### src/rtl/comparator_cal_pkg.sv
// Shared types and helpers for the comparator array with SAR offset calibration.
// Analog quantities are carried as signed 32-bit microvolt samples.
package comparator_cal_pkg;

    localparam int VW = 32;

    typedef enum logic [1:0] {
        IDLE  = 2'd0,
        TRIAL = 2'd1,
        DONE  = 2'd2
    } cal_state_e;

    // Trim correction for an offset-binary code, in the same microvolt units as lsb_uv.
    function automatic int trim_to_volts(input int code, input int lsb_uv, input int trim_w);
        return (code - (1 << (trim_w - 1))) * lsb_uv;
    endfunction

    function automatic logic vote_ok(input int ones, input int nvote);
        return (2 * ones) >= nvote;
    endfunction

    function automatic int volts_to_uv(input real v);
        return int'(v * 1.0e6);
    endfunction

endpackage

### src/rtl/comparator_slice.sv
// One comparator channel: offset and trim correction, hysteresis and the decision register.
// Also reports the shorted-input decision for a given trial code during calibration.
module comparator_slice
    import comparator_cal_pkg::*;
#(
    parameter int TRIM_W       = 6,
    parameter int LSB_UV       = 1000,
    parameter int HALF_HYST_UV = 0,
    parameter int OFF_UV       = 0
) (
    input  logic              clk,
    input  logic              rstn,
    input  logic              hold,
    input  logic              vdd_ok,
    input  logic [VW-1:0]     inp,
    input  logic [VW-1:0]     inn,
    input  logic [TRIM_W-1:0] trim,
    input  logic [TRIM_W-1:0] cal_code,
    output logic              cal_bit,
    output logic              out
);

    localparam logic signed [VW+1:0] OFF     = (VW+2)'(OFF_UV);
    localparam logic signed [VW+1:0] HYST_HI = (VW+2)'(HALF_HYST_UV);
    localparam logic signed [VW+1:0] HYST_LO = -HYST_HI;

    logic signed [VW+1:0] diff;
    logic signed [VW+1:0] trim_v;
    logic signed [VW+1:0] cal_v;
    logic signed [VW+1:0] d_norm;
    logic signed [VW+1:0] d_cal;
    logic                 out_q;
    logic                 out_d;

    always_comb begin
        diff    = (VW+2)'($signed(inp)) - (VW+2)'($signed(inn));
        trim_v  = (VW+2)'(trim_to_volts(int'(trim), LSB_UV, TRIM_W));
        cal_v   = (VW+2)'(trim_to_volts(int'(cal_code), LSB_UV, TRIM_W));
        d_norm  = diff + OFF - trim_v;
        d_cal   = OFF - cal_v;
        cal_bit = !d_cal[VW+1];
        // The current decision selects which edge of the hysteresis window applies.
        if (hold || !vdd_ok) begin
            out_d = 1'b0;
        end else if (out_q) begin
            out_d = (d_norm >= HYST_LO);
        end else begin
            out_d = (d_norm >= HYST_HI);
        end
    end

    always_ff @(posedge clk) begin
        if (!rstn) begin
            out_q <= 1'b0;
        end else begin
            out_q <= out_d;
        end
    end

    assign out = out_q;

endmodule

### src/rtl/comparator_cal_array.sv
// NCH-channel clocked comparator array with a trim register file and a shared
// SAR engine that finds each channel's offset trim by majority-voted trials.
module comparator_cal_array
    import comparator_cal_pkg::*;
#(
    parameter int  NCH         = 4,
    parameter int  TRIM_W      = 6,
    parameter real LSB         = 1.0e-3,
    parameter int  NVOTE       = 3,
    parameter real HYST        = 0.0,
    parameter real OFFSET0     = 0.0,
    parameter real OFFSET_STEP = 0.0,
    localparam int CH_W        = (NCH > 1) ? $clog2(NCH) : 1
) (
    input  logic              clk,
    input  logic              rstn,
    input  logic [VW-1:0]     vdd,
    input  logic [NCH*VW-1:0] inp,
    input  logic [NCH*VW-1:0] inn,
    input  logic              cal_start,
    input  logic              trim_wr,
    input  logic [CH_W-1:0]   trim_ch,
    input  logic [TRIM_W-1:0] trim_wdata,
    output logic [TRIM_W-1:0] trim_rdata,
    output logic [NCH-1:0]    out,
    output logic              cal_busy,
    output logic              cal_done
);

    localparam int BIT_W        = (TRIM_W > 1) ? $clog2(TRIM_W) : 1;
    localparam int VOTE_W       = $clog2(NVOTE + 1);
    localparam int LSB_UV       = volts_to_uv(LSB);
    localparam int HALF_HYST_UV = volts_to_uv(HYST / 2.0);
    localparam logic [TRIM_W-1:0] MID_CODE = {1'b1, {(TRIM_W-1){1'b0}}};

    cal_state_e        state_q, state_d;
    logic [CH_W-1:0]   ch_q, ch_d;
    logic [BIT_W-1:0]  bit_q, bit_d;
    logic [TRIM_W-1:0] code_q, code_d;
    logic [VOTE_W-1:0] vote_q, vote_d;
    logic [VOTE_W-1:0] ones_q, ones_d;
    logic [TRIM_W-1:0] trim_q [NCH];
    logic [TRIM_W-1:0] trim_d [NCH];
    logic              busy_q, busy_d;
    logic              done_q, done_d;

    logic [NCH-1:0]    cal_bit;
    logic [VOTE_W-1:0] ones_next;
    logic [TRIM_W-1:0] code_res;
    logic              vdd_ok;

    assign vdd_ok = ($signed(vdd) >= 32'sd500000);

    for (genvar g = 0; g < NCH; g++) begin : g_slice
        localparam int OFF_UV = volts_to_uv(OFFSET0 + real'(g) * OFFSET_STEP);
        comparator_slice #(
            .TRIM_W      (TRIM_W),
            .LSB_UV      (LSB_UV),
            .HALF_HYST_UV(HALF_HYST_UV),
            .OFF_UV      (OFF_UV)
        ) u_slice (
            .clk     (clk),
            .rstn    (rstn),
            .hold    (state_q != IDLE),
            .vdd_ok  (vdd_ok),
            .inp     (inp[g*VW +: VW]),
            .inn     (inn[g*VW +: VW]),
            .trim    (trim_q[g]),
            .cal_code(code_q),
            .cal_bit (cal_bit[g]),
            .out     (out[g])
        );
    end

    // SAR sequencing: NVOTE votes per bit, TRIM_W bits per channel, channels in order.
    always_comb begin
        state_d   = state_q;
        ch_d      = ch_q;
        bit_d     = bit_q;
        code_d    = code_q;
        vote_d    = vote_q;
        ones_d    = ones_q;
        trim_d    = trim_q;
        busy_d    = busy_q;
        done_d    = 1'b0;
        ones_next = ones_q + VOTE_W'(cal_bit[ch_q]);
        code_res  = vote_ok(int'(ones_next), NVOTE) ? code_q
                                                    : (code_q & ~(TRIM_W'(1) << bit_q));
        unique case (state_q)
            IDLE: begin
                if (trim_wr && (int'(trim_ch) < NCH)) begin
                    trim_d[trim_ch] = trim_wdata;
                end
                if (cal_start) begin
                    state_d = TRIAL;
                    ch_d    = '0;
                    bit_d   = BIT_W'(TRIM_W - 1);
                    code_d  = MID_CODE;
                    vote_d  = '0;
                    ones_d  = '0;
                    busy_d  = 1'b1;
                end
            end
            TRIAL: begin
                if (vote_q == VOTE_W'(NVOTE - 1)) begin
                    vote_d = '0;
                    ones_d = '0;
                    if (bit_q == '0) begin
                        trim_d[ch_q] = code_res;
                        if (ch_q == CH_W'(NCH - 1)) begin
                            state_d = DONE;
                            busy_d  = 1'b0;
                            done_d  = 1'b1;
                        end else begin
                            ch_d   = ch_q + CH_W'(1);
                            bit_d  = BIT_W'(TRIM_W - 1);
                            code_d = MID_CODE;
                        end
                    end else begin
                        bit_d  = bit_q - BIT_W'(1);
                        code_d = code_res | (TRIM_W'(1) << (bit_q - BIT_W'(1)));
                    end
                end else begin
                    vote_d = vote_q + VOTE_W'(1);
                    ones_d = ones_next;
                end
            end
            DONE: begin
                state_d = IDLE;
            end
            default: begin
                state_d = IDLE;
                busy_d  = 1'b0;
            end
        endcase
    end

    always_ff @(posedge clk) begin
        if (!rstn) begin
            state_q <= IDLE;
            ch_q    <= '0;
            bit_q   <= '0;
            code_q  <= '0;
            vote_q  <= '0;
            ones_q  <= '0;
            busy_q  <= 1'b0;
            done_q  <= 1'b0;
            for (int i = 0; i < NCH; i++) begin
                trim_q[i] <= MID_CODE;
            end
        end else begin
            state_q <= state_d;
            ch_q    <= ch_d;
            bit_q   <= bit_d;
            code_q  <= code_d;
            vote_q  <= vote_d;
            ones_q  <= ones_d;
            busy_q  <= busy_d;
            done_q  <= done_d;
            trim_q  <= trim_d;
        end
    end

    assign trim_rdata = (int'(trim_ch) < NCH) ? trim_q[trim_ch] : '0;
    assign cal_busy   = busy_q;
    assign cal_done   = done_q;

endmodule

### config.mk
export PLATFORM = asap7
export DESIGN_NAME = comparator_cal_array
export DESIGN_NICKNAME = d
export VERILOG_FILES = /design/src/rtl/comparator_cal_pkg.sv /design/src/rtl/comparator_slice.sv /design/src/rtl/comparator_cal_array.sv
export SDC_FILE = /design/constraint.sdc
export NUM_CORES = 1
export LEC_CHECK = 0
export BUFFER_PORTS_ARGS = -buffer_cell BUFx2_ASAP7_75t_R
export CORE_ASPECT_RATIO = 1.2
export CORE_MARGIN = 1.2
export CORE_UTILIZATION = 30
export CORNER = TC
export CTS_CLUSTER_SIZE = 14
export DETAILED_ROUTE_END_ITERATION = 7
export PLACE_DENSITY_LB_ADDON = 0.08
export SYNTH_ARGS = -nofsm -noshare
export SYNTH_HDL_FRONTEND = slang
export SYNTH_SLANG_ARGS = --single-unit
### constraint.sdc
# times in ps, capacitances in fF
create_clock -name clk -period 1250 [get_ports clk]
set_input_delay 125 -clock clk [delete_from_list [all_inputs] [get_ports clk]]
set_output_delay 125 -clock clk [all_outputs]
set_load 10 [all_outputs]
==> flow_summary.html, run 1 <==
<table>
<tr><th>Metric</th><th>Value</th></tr>
<tr><th colspan="2">CTS</th></tr>
<tr><td>Hold buffers post-CTS</td><td>0</td></tr>
<tr><td>Deepest level of the CTS H-tree</td><td>2</td></tr>
<tr><td>Post-CTS resize count</td><td>0</td></tr>
<tr><td>Inserted Clock Buffers</td><td>5</td></tr>
<tr><td>Deepest clock path buffer count</td><td>2</td></tr>
<tr><td>Buffer count from post-CTS setup fixing</td><td>0</td></tr>
<tr><td>Clock sink count</td><td>47</td></tr>
<tr><td>TritonCTS clock tree</td><td>done</td></tr>
<tr><td>Clock insertion delay at the later pin of the skew report</td><td>52 ps</td></tr>
<tr><td>Buffer cell driving the clock tree root</td><td>BUFx8</td></tr>
<tr><td>Clock transition at the registers of the reported paths</td><td>20 ps</td></tr>
<tr><th colspan="2">Yosys</th></tr>
<tr><td>Area share of fa/ha/maj cells after synthesis</td><td>23.15%</td></tr>
<tr><td>Net Count, Synth</td><td>1670</td></tr>
<tr><td>Dominant cell by count in the synthesized netlist</td><td>INVx1</td></tr>
<tr><td>Share of synthesized cell area in and, or, nand and nor gates</td><td>14.73%</td></tr>
<tr><td>Predominant post-synthesis flop cell</td><td>DFFHQNx1</td></tr>
<tr><td>Xor-xnor portion of the synthesized cell area</td><td>15.36%</td></tr>
<tr><td>Area share of the largest cell type after synthesis</td><td>19.69%</td></tr>
<tr><td>Number of standard cells after synthesis</td><td>1231</td></tr>
<tr><td>Mean instance size in the synthesized netlist</td><td>0.1171 um^2</td></tr>
<tr><td>Post-synthesis compound-gate area fraction</td><td>27.06%</td></tr>
<tr><td>Main combinational cell family by area after synthesis</td><td>compound AO/OA/AOI/OAI gates</td></tr>
<tr><td>Share of synthesized registers carrying an async set or reset</td><td>0%</td></tr>
<tr><td>Number of flip-flops and latches in the synthesized netlist</td><td>47</td></tr>
<tr><td>Yosys warning count</td><td>1</td></tr>
<tr><td>Post-synthesis cell area</td><td>144.1 um^2</td></tr>
<tr><td>Synth top cells by count</td><td>261 x INVx1, 139 x FAx1, 90 x XNOR2x2, 76 x OA211x2, 71 x AO21x1</td></tr>
<tr><td>Yosys top cell by area</td><td>FAx1</td></tr>
<tr><td>Number of different library cells in the post-synthesis netlist</td><td>39</td></tr>
<tr><td>Ranking of synthesized cells by area</td><td>FAx1 20%, XNOR2x2 10%, DFFHQNx1 9.5%</td></tr>
<tr><td>Sequential share of the synthesized area</td><td>9.511%</td></tr>
<tr><th colspan="2">Worst setup path</th></tr>
<tr><td>Critical path's slowest cell</td><td>DFFHQNx1</td></tr>
<tr><td>Series of cell instances along the critical path</td><td>INVx1 &gt; FAx1 &gt; FAx1 &gt; XOR2x2 &gt; XNOR2x2 &gt; FAx1 &gt; NOR2x1 &gt; MAJx2 &gt; NOR2x1 &gt; AND4x1 &gt; OA21x2 &gt; AO221x1 &gt; FAx1 &gt; OA211x2 &gt; OA211x2 &gt; AO221x1 &gt; AO221x1 &gt; OR4x1 &gt; OA211x2</td></tr>
<tr><td>Largest fanout of any net on the critical path</td><td>15</td></tr>
<tr><td>Buffering stage count on the worst path with inverters included</td><td>1</td></tr>
<tr><td>Kind of capture point of the worst setup path</td><td>flip-flop</td></tr>
<tr><td>Crit path kind</td><td>reg -&gt; reg</td></tr>
<tr><td>Data required, critical path</td><td>1300 ps</td></tr>
<tr><td>CP Data Arrival Time</td><td>1012 ps</td></tr>
<tr><td>Peak per-stage delay on the critical path</td><td>113 ps</td></tr>
<tr><td>Kind of cell with the highest combined delay on the critical path</td><td>adder cells</td></tr>
<tr><td>Kind of start point of the critical path</td><td>flip-flop</td></tr>
<tr><td>Most frequent cell on the critical path</td><td>FAx1</td></tr>
<tr><th colspan="2">Detailed routing</th></tr>
<tr><td>Average detailed-routed wire length per instance</td><td>2.265 um</td></tr>
<tr><td>Top metal layer carrying routed signals</td><td>M5</td></tr>
<tr><td>Length of routed M3 wiring</td><td>1.782 mm</td></tr>
<tr><td>M2 wire length</td><td>1.496 mm</td></tr>
<tr><td>TritonRoute pass-1 iters</td><td>4</td></tr>
<tr><td>DRC viols</td><td>0</td></tr>
<tr><td>M4 WL</td><td>371 um</td></tr>
<tr><td>Via count of the routed design</td><td>11610</td></tr>
<tr><td>Initial DRC count</td><td>292</td></tr>
<tr><td>Routed WL</td><td>3.807 mm</td></tr>
<tr><td>Detail Route Antenna Nets</td><td>0</td></tr>
<tr><td>Vias per inst</td><td>6.908</td></tr>
<tr><th colspan="2">STA</th></tr>
<tr><td>Total of endpoints with negative setup slack in the final report</td><td>0</td></tr>
<tr><td>Rel. slew slack</td><td>39.21%</td></tr>
<tr><td>Tightest Pin Transition</td><td>194.5 ps</td></tr>
<tr><td>Crit path time final</td><td>962.8 ps</td></tr>
<tr><td>Final hold violations</td><td>0</td></tr>
<tr><td>Max Freq</td><td>1039 MHz</td></tr>
<tr><td>Period Utilization, post-route</td><td>77.02%</td></tr>
<tr><td>Setup repair after global routing missed its margin</td><td>false</td></tr>
<tr><td>Summed negative setup slack over all endpoints</td><td>0 ps</td></tr>
<tr><td>Post-Route Skew</td><td>3.648 ps</td></tr>
<tr><td>Max-slew violation total from the final report</td><td>0</td></tr>
<tr><th colspan="2">GRT</th></tr>
<tr><td>First-pass GRT wire length</td><td>5.926 mm</td></tr>
<tr><td>Via count of the first global-routing pass</td><td>11620</td></tr>
<tr><td>Maximum number of pins on one net before global-route repair</td><td>41</td></tr>
<tr><td>Combined global-route utilization of all metal layers</td><td>7.648%</td></tr>
<tr><td>Overall overflow remaining after global route</td><td>0</td></tr>
<tr><th colspan="2">Final layout</th></tr>
<tr><td>Number of antenna repair diodes</td><td>0</td></tr>
<tr><td>Fill cell count</td><td>2531</td></tr>
<tr><td>Combined area of the multi-input logic cells</td><td>115.7 um^2</td></tr>
<tr><td>Area grow syn2layout</td><td>18.20%</td></tr>
<tr><td>Fraction of final layout cells sized beyond drive strength 1</td><td>44.85%</td></tr>
<tr><td>Register Area</td><td>13.71 um^2</td></tr>
<tr><td>Final nets</td><td>1943</td></tr>
<tr><th colspan="2">Placed design</th></tr>
<tr><td>HPWL Detailed</td><td>3.306 mm</td></tr>
<tr><td>Global placer's final weighted congestion</td><td>0.5492</td></tr>
<tr><td>Port Buffers</td><td>306</td></tr>
<tr><th colspan="2">Power and ir drop</th></tr>
<tr><td>Leak</td><td>129.8 nW</td></tr>
<tr><td>Internal power component</td><td>221.0 uW</td></tr>
<tr><td>Sw power</td><td>155.9 uW</td></tr>
<tr><td>Share of total power in sequential cells</td><td>15.8%</td></tr>
<tr><td>Final total power</td><td>377.0 uW</td></tr>
<tr><td>Switching part of the total</td><td>41.35%</td></tr>
<tr><td>Combinational Power Share</td><td>73.3%</td></tr>
<tr><td>Relative contribution of the clock network to total power</td><td>10.9%</td></tr>
<tr><td>Pwr per Cell Area</td><td>2213 nW/um^2</td></tr>
<tr><td>Worst vdd ir</td><td>0.0005905 V</td></tr>
<tr><th colspan="2">Floorplan</th></tr>
<tr><td>Vertical die dimension</td><td>26.41 um</td></tr>
<tr><td>Total Die Area</td><td>591.7 um^2</td></tr>
<tr><td>Number of top-level pins</td><td>312</td></tr>
<tr><td>Starting utilization of the core area</td><td>30.44%</td></tr>
<tr><td>Placeable Area</td><td>473.4 um^2</td></tr>
<tr><td>Cell row count</td><td>88</td></tr>
<tr><td>Horiz. Die Dim</td><td>22.41 um</td></tr>
<tr><th colspan="2">Job</th></tr>
<tr><td>Max capacitance violation total</td><td>0</td></tr>
<tr><th colspan="2">Min path</th></tr>
<tr><td>Worst hold path type</td><td>reg -&gt; reg</td></tr>
<tr><th colspan="2">Run status</th></tr>
<tr><td>Outcome</td><td>complete, no violations</td></tr>
</table>
-- cells in the final DEF, fill, tap and decap left out, types with 36 or more instances in the layout --
cell type and instances:
AO21x1 71, INVx1 261, BUFx2 306, NAND2x1 41
MAJx2 38, XNOR2x2 90, FAx1 139, NOR2x1 38
OA211x2 76, AO221x1 47, AND3x1 48, DFFHQNx1 47
XOR2x2 48, OA21x2 41, AND2x2 36
-- final cells by class --
type | count | area share, %
inverters | 261 | 6.703
multi-input cells | 879 | 67.93
clock buffers | 6 | 0.7704
repair buffers | 310 | 13.30
well taps | 176 | 3.013
flip-flops and latches | 47 | 8.047
clock inverters | 2 | 0.2311
-- logic make-up (layout without fill, tap and decap cells) --
group,count (synthesis),after routing
and+or+nand+nor,234,234
xor gates and xnor gates,138,138
adders and majority gates,177,177
DFF,47,47
AOI/OAI and AO/OA,330,330
buffers and inverters,305,579
-- metal layers --
| metal | GRT usage, % | vias up |
|---|---|---|
| M1 | - | 4426 |
| M2 | 17.22 | 6437 |
| M3 | 15.16 | 634 |
| M4 | 2.790 | 115 |
| M5 | 2.122 | 0 |
| M6 | 0 | 0 |
| M7 | 0 | - |
-- power by group through the flow --
stage	logic (mW)	clock network (mW)	registers, mW
4_1_cts	0.279	0.0422	0.0597
3_3_place_gp	0.278	0	0.0614
2_1_floorplan	0.241	0	0.0577
6_report	0.276	0.0410	0.0595
3_5_place_dp	0.278	0	0.0614
5_1_grt	0.292	0.0437	0.0601
-- final timing paths --
check                           slack [ps]       start  depth (start not counted)                      to
worst max-delay path                   287  trim_q[13]                         19  g_slice[1].u_slice.out
worst min register to register          69   code_q[0]                          1               code_q[0]
worst max register to register         287  trim_q[13]                         19  g_slice[1].u_slice.out
worst min-delay path                    69   code_q[0]                          1               code_q[0]
-- flip-flops by register name, summed over array words and instances, names as in the netlist --
signal / cells
vote_q: 2
cal_done: 1
bit_q: 3
cal_busy: 1
state_q: 2
ones_q: 2
ch_q: 2
trim_q: 24
g_slice.u_slice.out: 4
code_q: 6
-- through the flow --
stage               std cells  area (um^2)  hold slack, ps  utilization, %  worst slack [ps]
floorplan                1231        144.1           61.89               -             321.0
global placement         1673        168.6           70.20           35.62             286.1
detailed placement       1673        168.6           70.18           35.62             283.2
CTS                      1681        170.3           69.54           35.98             280.7
global route             1681        170.3           72.89           35.98             247.4
finish                   1681        170.3           68.70           35.98             287.2
(Power assumes the default switching activity.)
==> run 2, diff against run 1 <==
==> constraint.sdc (replaced) <==
# times in ps, capacitances in fF
create_clock -name clk -period 944 [get_ports clk]
set_input_delay 94.4 -clock clk [delete_from_list [all_inputs] [get_ports clk]]
set_output_delay 94.4 -clock clk [all_outputs]
set_load 10 [all_outputs]
==> flow_summary.html, run 2 (same netlist as run 1, synthesis figures left out) <==
<table>
<tr><th>Metric</th><th>Value</th></tr>
<tr><th colspan="2">Power and ir drop</th></tr>
<tr><td>Sw power</td><td>207.0 uW (+33%)</td></tr>
<tr><td>Switching part of the total</td><td>42.11% (+0.75 points)</td></tr>
<tr><td>Final total power</td><td>491.6 uW (+30%)</td></tr>
<tr><td>Combinational Power Share</td><td>76.2% (+2.9 points)</td></tr>
<tr><td>Share of total power in sequential cells</td><td>14.8% (-1.0 points)</td></tr>
<tr><td>Internal power component</td><td>284.4 uW (+29%)</td></tr>
<tr><td>Worst vdd ir</td><td>0.0008477 V (+44%)</td></tr>
<tr><td>Pwr per Cell Area</td><td>2870 nW/um^2 (+30%)</td></tr>
<tr><td>Leak</td><td>132.3 nW (+2.0%)</td></tr>
<tr><td>Relative contribution of the clock network to total power</td><td>9.0% (-1.9 points)</td></tr>
<tr><th colspan="2">Worst setup path</th></tr>
<tr><td>Crit path kind</td><td>reg -&gt; reg</td></tr>
<tr><td>CP Data Arrival Time</td><td>917 ps (-95 ps)</td></tr>
<tr><td>Largest fanout of any net on the critical path</td><td>7 (-8)</td></tr>
<tr><td>Peak per-stage delay on the critical path</td><td>95 ps (-18 ps)</td></tr>
<tr><td>Kind of cell with the highest combined delay on the critical path</td><td>compound AO/OA/AOI/OAI gates</td></tr>
<tr><td>Series of cell instances along the critical path</td><td>INVx1 &gt; FAx1 &gt; AO21x1 &gt; OA211x2 &gt; FAx1 &gt; OR2x2 &gt; OA21x2 &gt; AO21x1 &gt; OR2x2 &gt; OR3x1 &gt; OA21x2 &gt; OA211x2 &gt; INVx1 &gt; FAx1 &gt; OA211x2 &gt; AO21x1 &gt; OR4x1 &gt; OA31x2 &gt; AO21x1 &gt; AND5x1 &gt; OA211x2</td></tr>
<tr><td>Kind of capture point of the worst setup path</td><td>flip-flop</td></tr>
<tr><td>Critical path's slowest cell</td><td>FAx1</td></tr>
<tr><td>Data required, critical path</td><td>995 ps (-305 ps)</td></tr>
<tr><td>Kind of start point of the critical path</td><td>flip-flop</td></tr>
<tr><td>Buffering stage count on the worst path with inverters included</td><td>2 (+1)</td></tr>
<tr><th colspan="2">CTS</th></tr>
<tr><td>Deepest clock path buffer count</td><td>2 (unchanged)</td></tr>
<tr><td>Clock sink count</td><td>47 (unchanged)</td></tr>
<tr><td>Clock insertion delay at the later pin of the skew report</td><td>53 ps (about the same)</td></tr>
<tr><td>Clock transition at the registers of the reported paths</td><td>22 ps (+2 ps)</td></tr>
<tr><td>TritonCTS clock tree</td><td>done</td></tr>
<tr><td>Buffer cell driving the clock tree root</td><td>BUFx8</td></tr>
<tr><td>Post-CTS resize count</td><td>0 (unchanged)</td></tr>
<tr><td>Deepest level of the CTS H-tree</td><td>2 (unchanged)</td></tr>
<tr><td>Inserted Clock Buffers</td><td>5 (unchanged)</td></tr>
<tr><td>Buffer count from post-CTS setup fixing</td><td>0 (unchanged)</td></tr>
<tr><td>Hold buffers post-CTS</td><td>0 (unchanged)</td></tr>
<tr><th colspan="2">STA</th></tr>
<tr><td>Max-slew violation total from the final report</td><td>0 (unchanged)</td></tr>
<tr><td>Crit path time final</td><td>866.4 ps (-96.39 ps)</td></tr>
<tr><td>Tightest Pin Transition</td><td>136.1 ps (-58.42 ps)</td></tr>
<tr><td>Post-Route Skew</td><td>4.286 ps (+0.6381 ps)</td></tr>
<tr><td>Rel. slew slack</td><td>57.47% (+18 points)</td></tr>
<tr><td>Period Utilization, post-route</td><td>91.78% (+15 points)</td></tr>
<tr><td>Summed negative setup slack over all endpoints</td><td>0 ps (unchanged)</td></tr>
<tr><td>Max Freq</td><td>1154 MHz (+11%)</td></tr>
<tr><td>Setup repair after global routing missed its margin</td><td>false</td></tr>
<tr><td>Final hold violations</td><td>0 (unchanged)</td></tr>
<tr><td>Total of endpoints with negative setup slack in the final report</td><td>0 (unchanged)</td></tr>
<tr><th colspan="2">GRT</th></tr>
<tr><td>Maximum number of pins on one net before global-route repair</td><td>41 (unchanged)</td></tr>
<tr><td>Combined global-route utilization of all metal layers</td><td>7.678% (+0.030 points)</td></tr>
<tr><td>Overall overflow remaining after global route</td><td>0 (unchanged)</td></tr>
<tr><td>Via count of the first global-routing pass</td><td>11530 (-0.83%)</td></tr>
<tr><td>First-pass GRT wire length</td><td>5.925 mm (about the same)</td></tr>
<tr><th colspan="2">Final layout</th></tr>
<tr><td>Most used cells in the layout excluding fill and tap cells</td><td>306 x BUFx2, 261 x INVx1, 139 x FAx1, 90 x XNOR2x2, 76 x OA211x2</td></tr>
<tr><td>Fraction of final layout cells sized beyond drive strength 1</td><td>45.47% (+0.62 points)</td></tr>
<tr><td>Biggest register</td><td>trim_q</td></tr>
<tr><td>Number of antenna repair diodes</td><td>0 (unchanged)</td></tr>
<tr><td>Fill cell count</td><td>2520 (-0.43%)</td></tr>
<tr><td>Final nets</td><td>1960 (+0.87%)</td></tr>
<tr><td>Final cell count without fillers</td><td>1698 (+1.0%)</td></tr>
<tr><td>Max reg flops</td><td>24 (unchanged)</td></tr>
<tr><td>Post-layout util</td><td>36.18% (+0.20 points)</td></tr>
<tr><td>Most common cell after layout, fill and taps aside</td><td>BUFx2</td></tr>
<tr><td>Area grow syn2layout</td><td>18.86%</td></tr>
<tr><td>Final design instance area without fill</td><td>171.3 um^2 (+0.56%)</td></tr>
<tr><th colspan="2">Detailed routing</th></tr>
<tr><td>Via count of the routed design</td><td>11690 (+0.65%)</td></tr>
<tr><td>Average detailed-routed wire length per instance</td><td>2.261 um (-0.14%)</td></tr>
<tr><td>Initial DRC count</td><td>291 (-0.34%)</td></tr>
<tr><td>Vias per inst</td><td>6.883 (-0.35%)</td></tr>
<tr><td>Routed WL</td><td>3.840 mm (+0.87%)</td></tr>
<tr><td>Detail Route Antenna Nets</td><td>0 (unchanged)</td></tr>
<tr><td>DRC viols</td><td>0 (unchanged)</td></tr>
<tr><td>TritonRoute pass-1 iters</td><td>4 (unchanged)</td></tr>
<tr><th colspan="2">Job</th></tr>
<tr><td>Max capacitance violation total</td><td>0 (unchanged)</td></tr>
<tr><th colspan="2">Floorplan</th></tr>
<tr><td>Placeable Area</td><td>473.4 um^2 (unchanged)</td></tr>
<tr><td>Starting utilization of the core area</td><td>30.44% (unchanged)</td></tr>
<tr><td>Total Die Area</td><td>591.7 um^2 (unchanged)</td></tr>
<tr><td>Cell row count</td><td>88 (unchanged)</td></tr>
<tr><td>Vertical die dimension</td><td>26.41 um (unchanged)</td></tr>
<tr><td>Number of top-level pins</td><td>312 (unchanged)</td></tr>
<tr><td>Horiz. Die Dim</td><td>22.41 um (unchanged)</td></tr>
<tr><th colspan="2">Run status</th></tr>
<tr><td>Outcome</td><td>complete, no violations</td></tr>
<tr><th colspan="2">Min path</th></tr>
<tr><td>Worst hold path type</td><td>reg -&gt; reg</td></tr>
<tr><th colspan="2">Placed design</th></tr>
<tr><td>Area post-placement</td><td>170.1 um^2 (+0.88%)</td></tr>
<tr><td>Placed cell count</td><td>1690 (+1.0%)</td></tr>
<tr><td>Port Buffers</td><td>306 (unchanged)</td></tr>
<tr><td>Global placer's final weighted congestion</td><td>0.5524 (+0.58%)</td></tr>
<tr><td>HPWL Detailed</td><td>3.316 mm (+0.31%)</td></tr>
</table>
[run 2: power groups by stage]
stage	logic, mW	clock network [mW]	registers [mW]
floorplan	0.320	0	0.0764
global placement	0.376	0	0.0754
detailed placement	0.377	0	0.0754
CTS	0.378	0.0458	0.0730
global route	0.396	0.0475	0.0734
finish	0.374	0.0443	0.0729
[run 2: cell type report]
type | count | area (um^2) | area share [%]
clock buffer | 5 | 0.8748 | 0.5108
inverter | 261 | 11.42 | 6.666
clock inverter | 3 | 0.2916 | 0.1703
sequential | 47 | 13.71 | 8.002
multi-input combinational | 879 | 115.7 | 67.56
tap | 176 | 5.132 | 2.997
timing repair buffer | 327 | 24.14 | 14.10
[run 2: worst paths after layout]
path | startpoint | endpoint | slack, ps | depth (start not counted)
worst max-delay path | trim_q[11] | g_slice[2].u_slice.out | 78 | 21
worst max register to register | trim_q[11] | g_slice[2].u_slice.out | 78 | 21
worst min-delay path | code_q[0] | code_q[0] | 68 | 1
worst min register to register | code_q[0] | code_q[0] | 68 | 1
[run 2: metrics by stage]
stage / setup WS (ps) / hold slack, ps
after floorplan: 14.99 / 61.89
after detailed placement: 73.98 / 68.41
after global placement: 79.57 / 69.51
final: 77.63 / 67.61
after CTS: 70.45 / 69.11
after global routing: 35.89 / 72.17
[run 2: per-layer routing]
metal	routed length (um)	track usage [%]	part of all wire, %
M7	0	0	0
M6	0	0	0
M5	158	2.142	4.1
M4	360	2.913	9.4
M3	1796	15.03	47
M2	1524	17.41	40
==> run 3, diff against run 2 <==
==> constraint.sdc (replaced) <==
# times in ps, capacitances in fF
create_clock -name clk -period 990 [get_ports clk]
set_input_delay 99 -clock clk [delete_from_list [all_inputs] [get_ports clk]]
set_output_delay 99 -clock clk [all_outputs]
set_load 10 [all_outputs]
==> flow_summary.html, run 3 (same netlist as run 1, synthesis figures left out) <==
<table>
<tr><th>Metric</th><th>Value</th></tr>
<tr><th colspan="2">Worst setup path</th></tr>
<tr><td>Kind of start point of the critical path</td><td>flip-flop</td></tr>
<tr><td>Kind of capture point of the worst setup path</td><td>flip-flop</td></tr>
<tr><td>Data required, critical path</td><td>1040 ps (+46 ps)</td></tr>
<tr><td>Crit path kind</td><td>reg -&gt; reg</td></tr>
<tr><td>Largest fanout of any net on the critical path</td><td>13 (+6)</td></tr>
<tr><td>CP Data Arrival Time</td><td>938 ps (+21 ps)</td></tr>
<tr><th colspan="2">Power and ir drop</th></tr>
<tr><td>Pwr per Cell Area</td><td>2739 nW/um^2 (-4.5%)</td></tr>
<tr><td>Switching part of the total</td><td>42.13% (about the same)</td></tr>
<tr><td>Relative contribution of the clock network to total power</td><td>9.1% (about the same)</td></tr>
<tr><td>Share of total power in sequential cells</td><td>15.2% (+0.4 points)</td></tr>
<tr><td>Internal power component</td><td>270.4 uW (-4.9%)</td></tr>
<tr><td>Combinational Power Share</td><td>75.7% (-0.5 points)</td></tr>
<tr><td>Sw power</td><td>197.0 uW (-4.8%)</td></tr>
<tr><td>Worst vdd ir</td><td>0.0006701 V (-21%)</td></tr>
<tr><td>Leak</td><td>131.1 nW (-0.95%)</td></tr>
<tr><th colspan="2">Placed design</th></tr>
<tr><td>Port Buffers</td><td>306 (unchanged)</td></tr>
<tr><td>Area post-placement</td><td>169.5 um^2 (-0.36%)</td></tr>
<tr><td>HPWL Detailed</td><td>3.301 mm (-0.45%)</td></tr>
<tr><td>Global placer's final weighted congestion</td><td>0.5480 (-0.80%)</td></tr>
<tr><th colspan="2">Floorplan</th></tr>
<tr><td>Placeable Area</td><td>473.4 um^2 (unchanged)</td></tr>
<tr><td>Starting utilization of the core area</td><td>30.44% (unchanged)</td></tr>
<tr><td>Vertical die dimension</td><td>26.41 um (unchanged)</td></tr>
<tr><td>Horiz. Die Dim</td><td>22.41 um (unchanged)</td></tr>
<tr><td>Cell row count</td><td>88 (unchanged)</td></tr>
<tr><td>Total Die Area</td><td>591.7 um^2 (unchanged)</td></tr>
<tr><td>Number of top-level pins</td><td>312 (unchanged)</td></tr>
<tr><th colspan="2">Detailed routing</th></tr>
<tr><td>Average detailed-routed wire length per instance</td><td>2.245 um (-0.74%)</td></tr>
<tr><td>DRC viols</td><td>0 (unchanged)</td></tr>
<tr><td>TritonRoute pass-1 iters</td><td>4 (unchanged)</td></tr>
<tr><td>Routed WL</td><td>3.796 mm (-1.1%)</td></tr>
<tr><td>Vias per inst</td><td>6.896 (+0.18%)</td></tr>
<tr><td>Via count of the routed design</td><td>11660 (-0.23%)</td></tr>
<tr><td>Detail Route Antenna Nets</td><td>0 (unchanged)</td></tr>
<tr><td>Initial DRC count</td><td>239 (-18%)</td></tr>
<tr><th colspan="2">Min path</th></tr>
<tr><td>Worst hold path type</td><td>reg -&gt; reg</td></tr>
<tr><th colspan="2">STA</th></tr>
<tr><td>Total of endpoints with negative setup slack in the final report</td><td>0 (unchanged)</td></tr>
<tr><td>Max Freq</td><td>1127 MHz (-2.4%)</td></tr>
<tr><td>Summed negative setup slack over all endpoints</td><td>0 ps (unchanged)</td></tr>
<tr><td>Final hold violations</td><td>0 (unchanged)</td></tr>
<tr><td>Tightest Pin Transition</td><td>127.9 ps (-8.192 ps)</td></tr>
<tr><td>Period Utilization, post-route</td><td>89.63% (-2.1 points)</td></tr>
<tr><td>Crit path time final</td><td>887.3 ps (+20.94 ps)</td></tr>
<tr><td>Post-Route Skew</td><td>4.119 ps (-0.1673 ps)</td></tr>
<tr><td>Setup repair after global routing missed its margin</td><td>false</td></tr>
<tr><td>Max-slew violation total from the final report</td><td>0 (unchanged)</td></tr>
<tr><td>Rel. slew slack</td><td>60.03% (+2.6 points)</td></tr>
<tr><th colspan="2">Job</th></tr>
<tr><td>Max capacitance violation total</td><td>0 (unchanged)</td></tr>
<tr><th colspan="2">GRT</th></tr>
<tr><td>Combined global-route utilization of all metal layers</td><td>7.655% (-0.023 points)</td></tr>
<tr><td>Via count of the first global-routing pass</td><td>11500 (-0.26%)</td></tr>
<tr><td>Overall overflow remaining after global route</td><td>0 (unchanged)</td></tr>
<tr><td>Maximum number of pins on one net before global-route repair</td><td>41 (unchanged)</td></tr>
<tr><td>First-pass GRT wire length</td><td>5.917 mm (-0.14%)</td></tr>
<tr><th colspan="2">Final layout</th></tr>
<tr><td>Biggest register</td><td>trim_q</td></tr>
<tr><td>Most used cells in the layout excluding fill and tap cells</td><td>306 x BUFx2, 261 x INVx1, 139 x FAx1, 90 x XNOR2x2, 76 x OA211x2</td></tr>
<tr><td>Area grow syn2layout</td><td>18.44%</td></tr>
<tr><td>Final nets</td><td>1953 (-0.36%)</td></tr>
<tr><td>Fraction of final layout cells sized beyond drive strength 1</td><td>45.21% (-0.25 points)</td></tr>
<tr><td>Number of antenna repair diodes</td><td>0 (unchanged)</td></tr>
<tr><td>Max reg flops</td><td>24 (unchanged)</td></tr>
<tr><td>Final design instance area without fill</td><td>170.7 um^2 (-0.36%)</td></tr>
<tr><td>Most common cell after layout, fill and taps aside</td><td>BUFx2</td></tr>
<tr><th colspan="2">CTS</th></tr>
<tr><td>Buffer count from post-CTS setup fixing</td><td>0 (unchanged)</td></tr>
<tr><td>Deepest level of the CTS H-tree</td><td>2 (unchanged)</td></tr>
<tr><td>Inserted Clock Buffers</td><td>5 (unchanged)</td></tr>
<tr><td>Clock transition at the registers of the reported paths</td><td>20 ps (-2 ps)</td></tr>
<tr><td>Hold buffers post-CTS</td><td>0 (unchanged)</td></tr>
<tr><td>Buffer cell driving the clock tree root</td><td>BUFx8</td></tr>
<tr><td>Post-CTS resize count</td><td>0 (unchanged)</td></tr>
<tr><td>TritonCTS clock tree</td><td>done</td></tr>
<tr><td>Clock insertion delay at the later pin of the skew report</td><td>52 ps (about the same)</td></tr>
<tr><td>Deepest clock path buffer count</td><td>2 (unchanged)</td></tr>
<tr><td>Clock sink count</td><td>47 (unchanged)</td></tr>
<tr><th colspan="2">Run status</th></tr>
<tr><td>Outcome</td><td>complete, no violations</td></tr>
</table>
-- run 3: cell count changes in the layout (fill, tap and decap cells not counted), sizes merged --
cell  delta
BUF      -7
-- run 3: path summary, 6_finish.rpt --
path,startpoint,endpoint,cells past startpoint,slack [ps]
max reg2reg,trim_q[14],g_slice[1].u_slice.out,20,103
max,trim_q[14],g_slice[1].u_slice.out,20,103
min reg2reg,code_q[0],code_q[0],1,68
min,code_q[0],code_q[0],1,68
-- run 3: per-layer routing --
layer | share of wire, % | routed length [um] | vias up | GRT usage, %
M1 | - | - | 4449 | -
M2 | 39 | 1486 | 6473 | 17.16
M3 | 47 | 1790 | 621 | 15.24
M4 | 9.9 | 374 | 114 | 2.984
M5 | 3.7 | 140 | 4 | 1.935
M6 | 0.11 | 4 | 0 | 0
M7 | 0 | 0 | - | 0
-- run 3: layout make-up --
type	instances	area (um^2)
inverter	261	11.42
sequential	47	13.71
multi-input combinational	879	115.7
clock inverter	3	0.2916
fill	2518	302.8
timing repair buffer	320	23.53
tap	176	5.132
clock buffer	5	0.8748
-- run 3: critical path, stage by stage (launching register included) --
cell and delay [ps]:
DFFHQNx1 52, BUFx3 32, INVx1 30, FAx1 47
FAx1 105, XOR2x2 54, XNOR2x2 37, FAx1 75
NOR2x1 29, MAJx2 38, NOR2x1 17, AND4x1 32
OA21x2 21, AO221x1 25, FAx1 70, OA211x2 45
OA211x2 38, AO221x1 29, AO221x1 29, OR4x1 39
OA211x2 38
-- run 3: power groups by stage --
stage / logic (mW) / registers [mW] / clock network, mW
after floorplan: 0.305 / 0.0729 / 0
after global placement: 0.356 / 0.0735 / 0
after detailed placement: 0.356 / 0.0736 / 0
after CTS: 0.357 / 0.0713 / 0.0438
after global routing: 0.374 / 0.0718 / 0.0461
final: 0.354 / 0.0712 / 0.0424
-- run 3: through the flow --
step | hold WS, ps | power [mW] | util, % | worst slack (ps) | instances
final | 67.52 | 0.4675 | 36.05 | 102.7 | 1691
after global routing | 71.69 | 0.4917 | 36.05 | 60.89 | 1691
after CTS | 69.21 | 0.4726 | 36.05 | 102.0 | 1691
after detailed placement | 69.42 | 0.4299 | 35.80 | 97.21 | 1683
after global placement | 70.43 | 0.4291 | 35.80 | 109.7 | 1683
after floorplan | 61.89 | 0.3776 | - | 60.99 | 1231
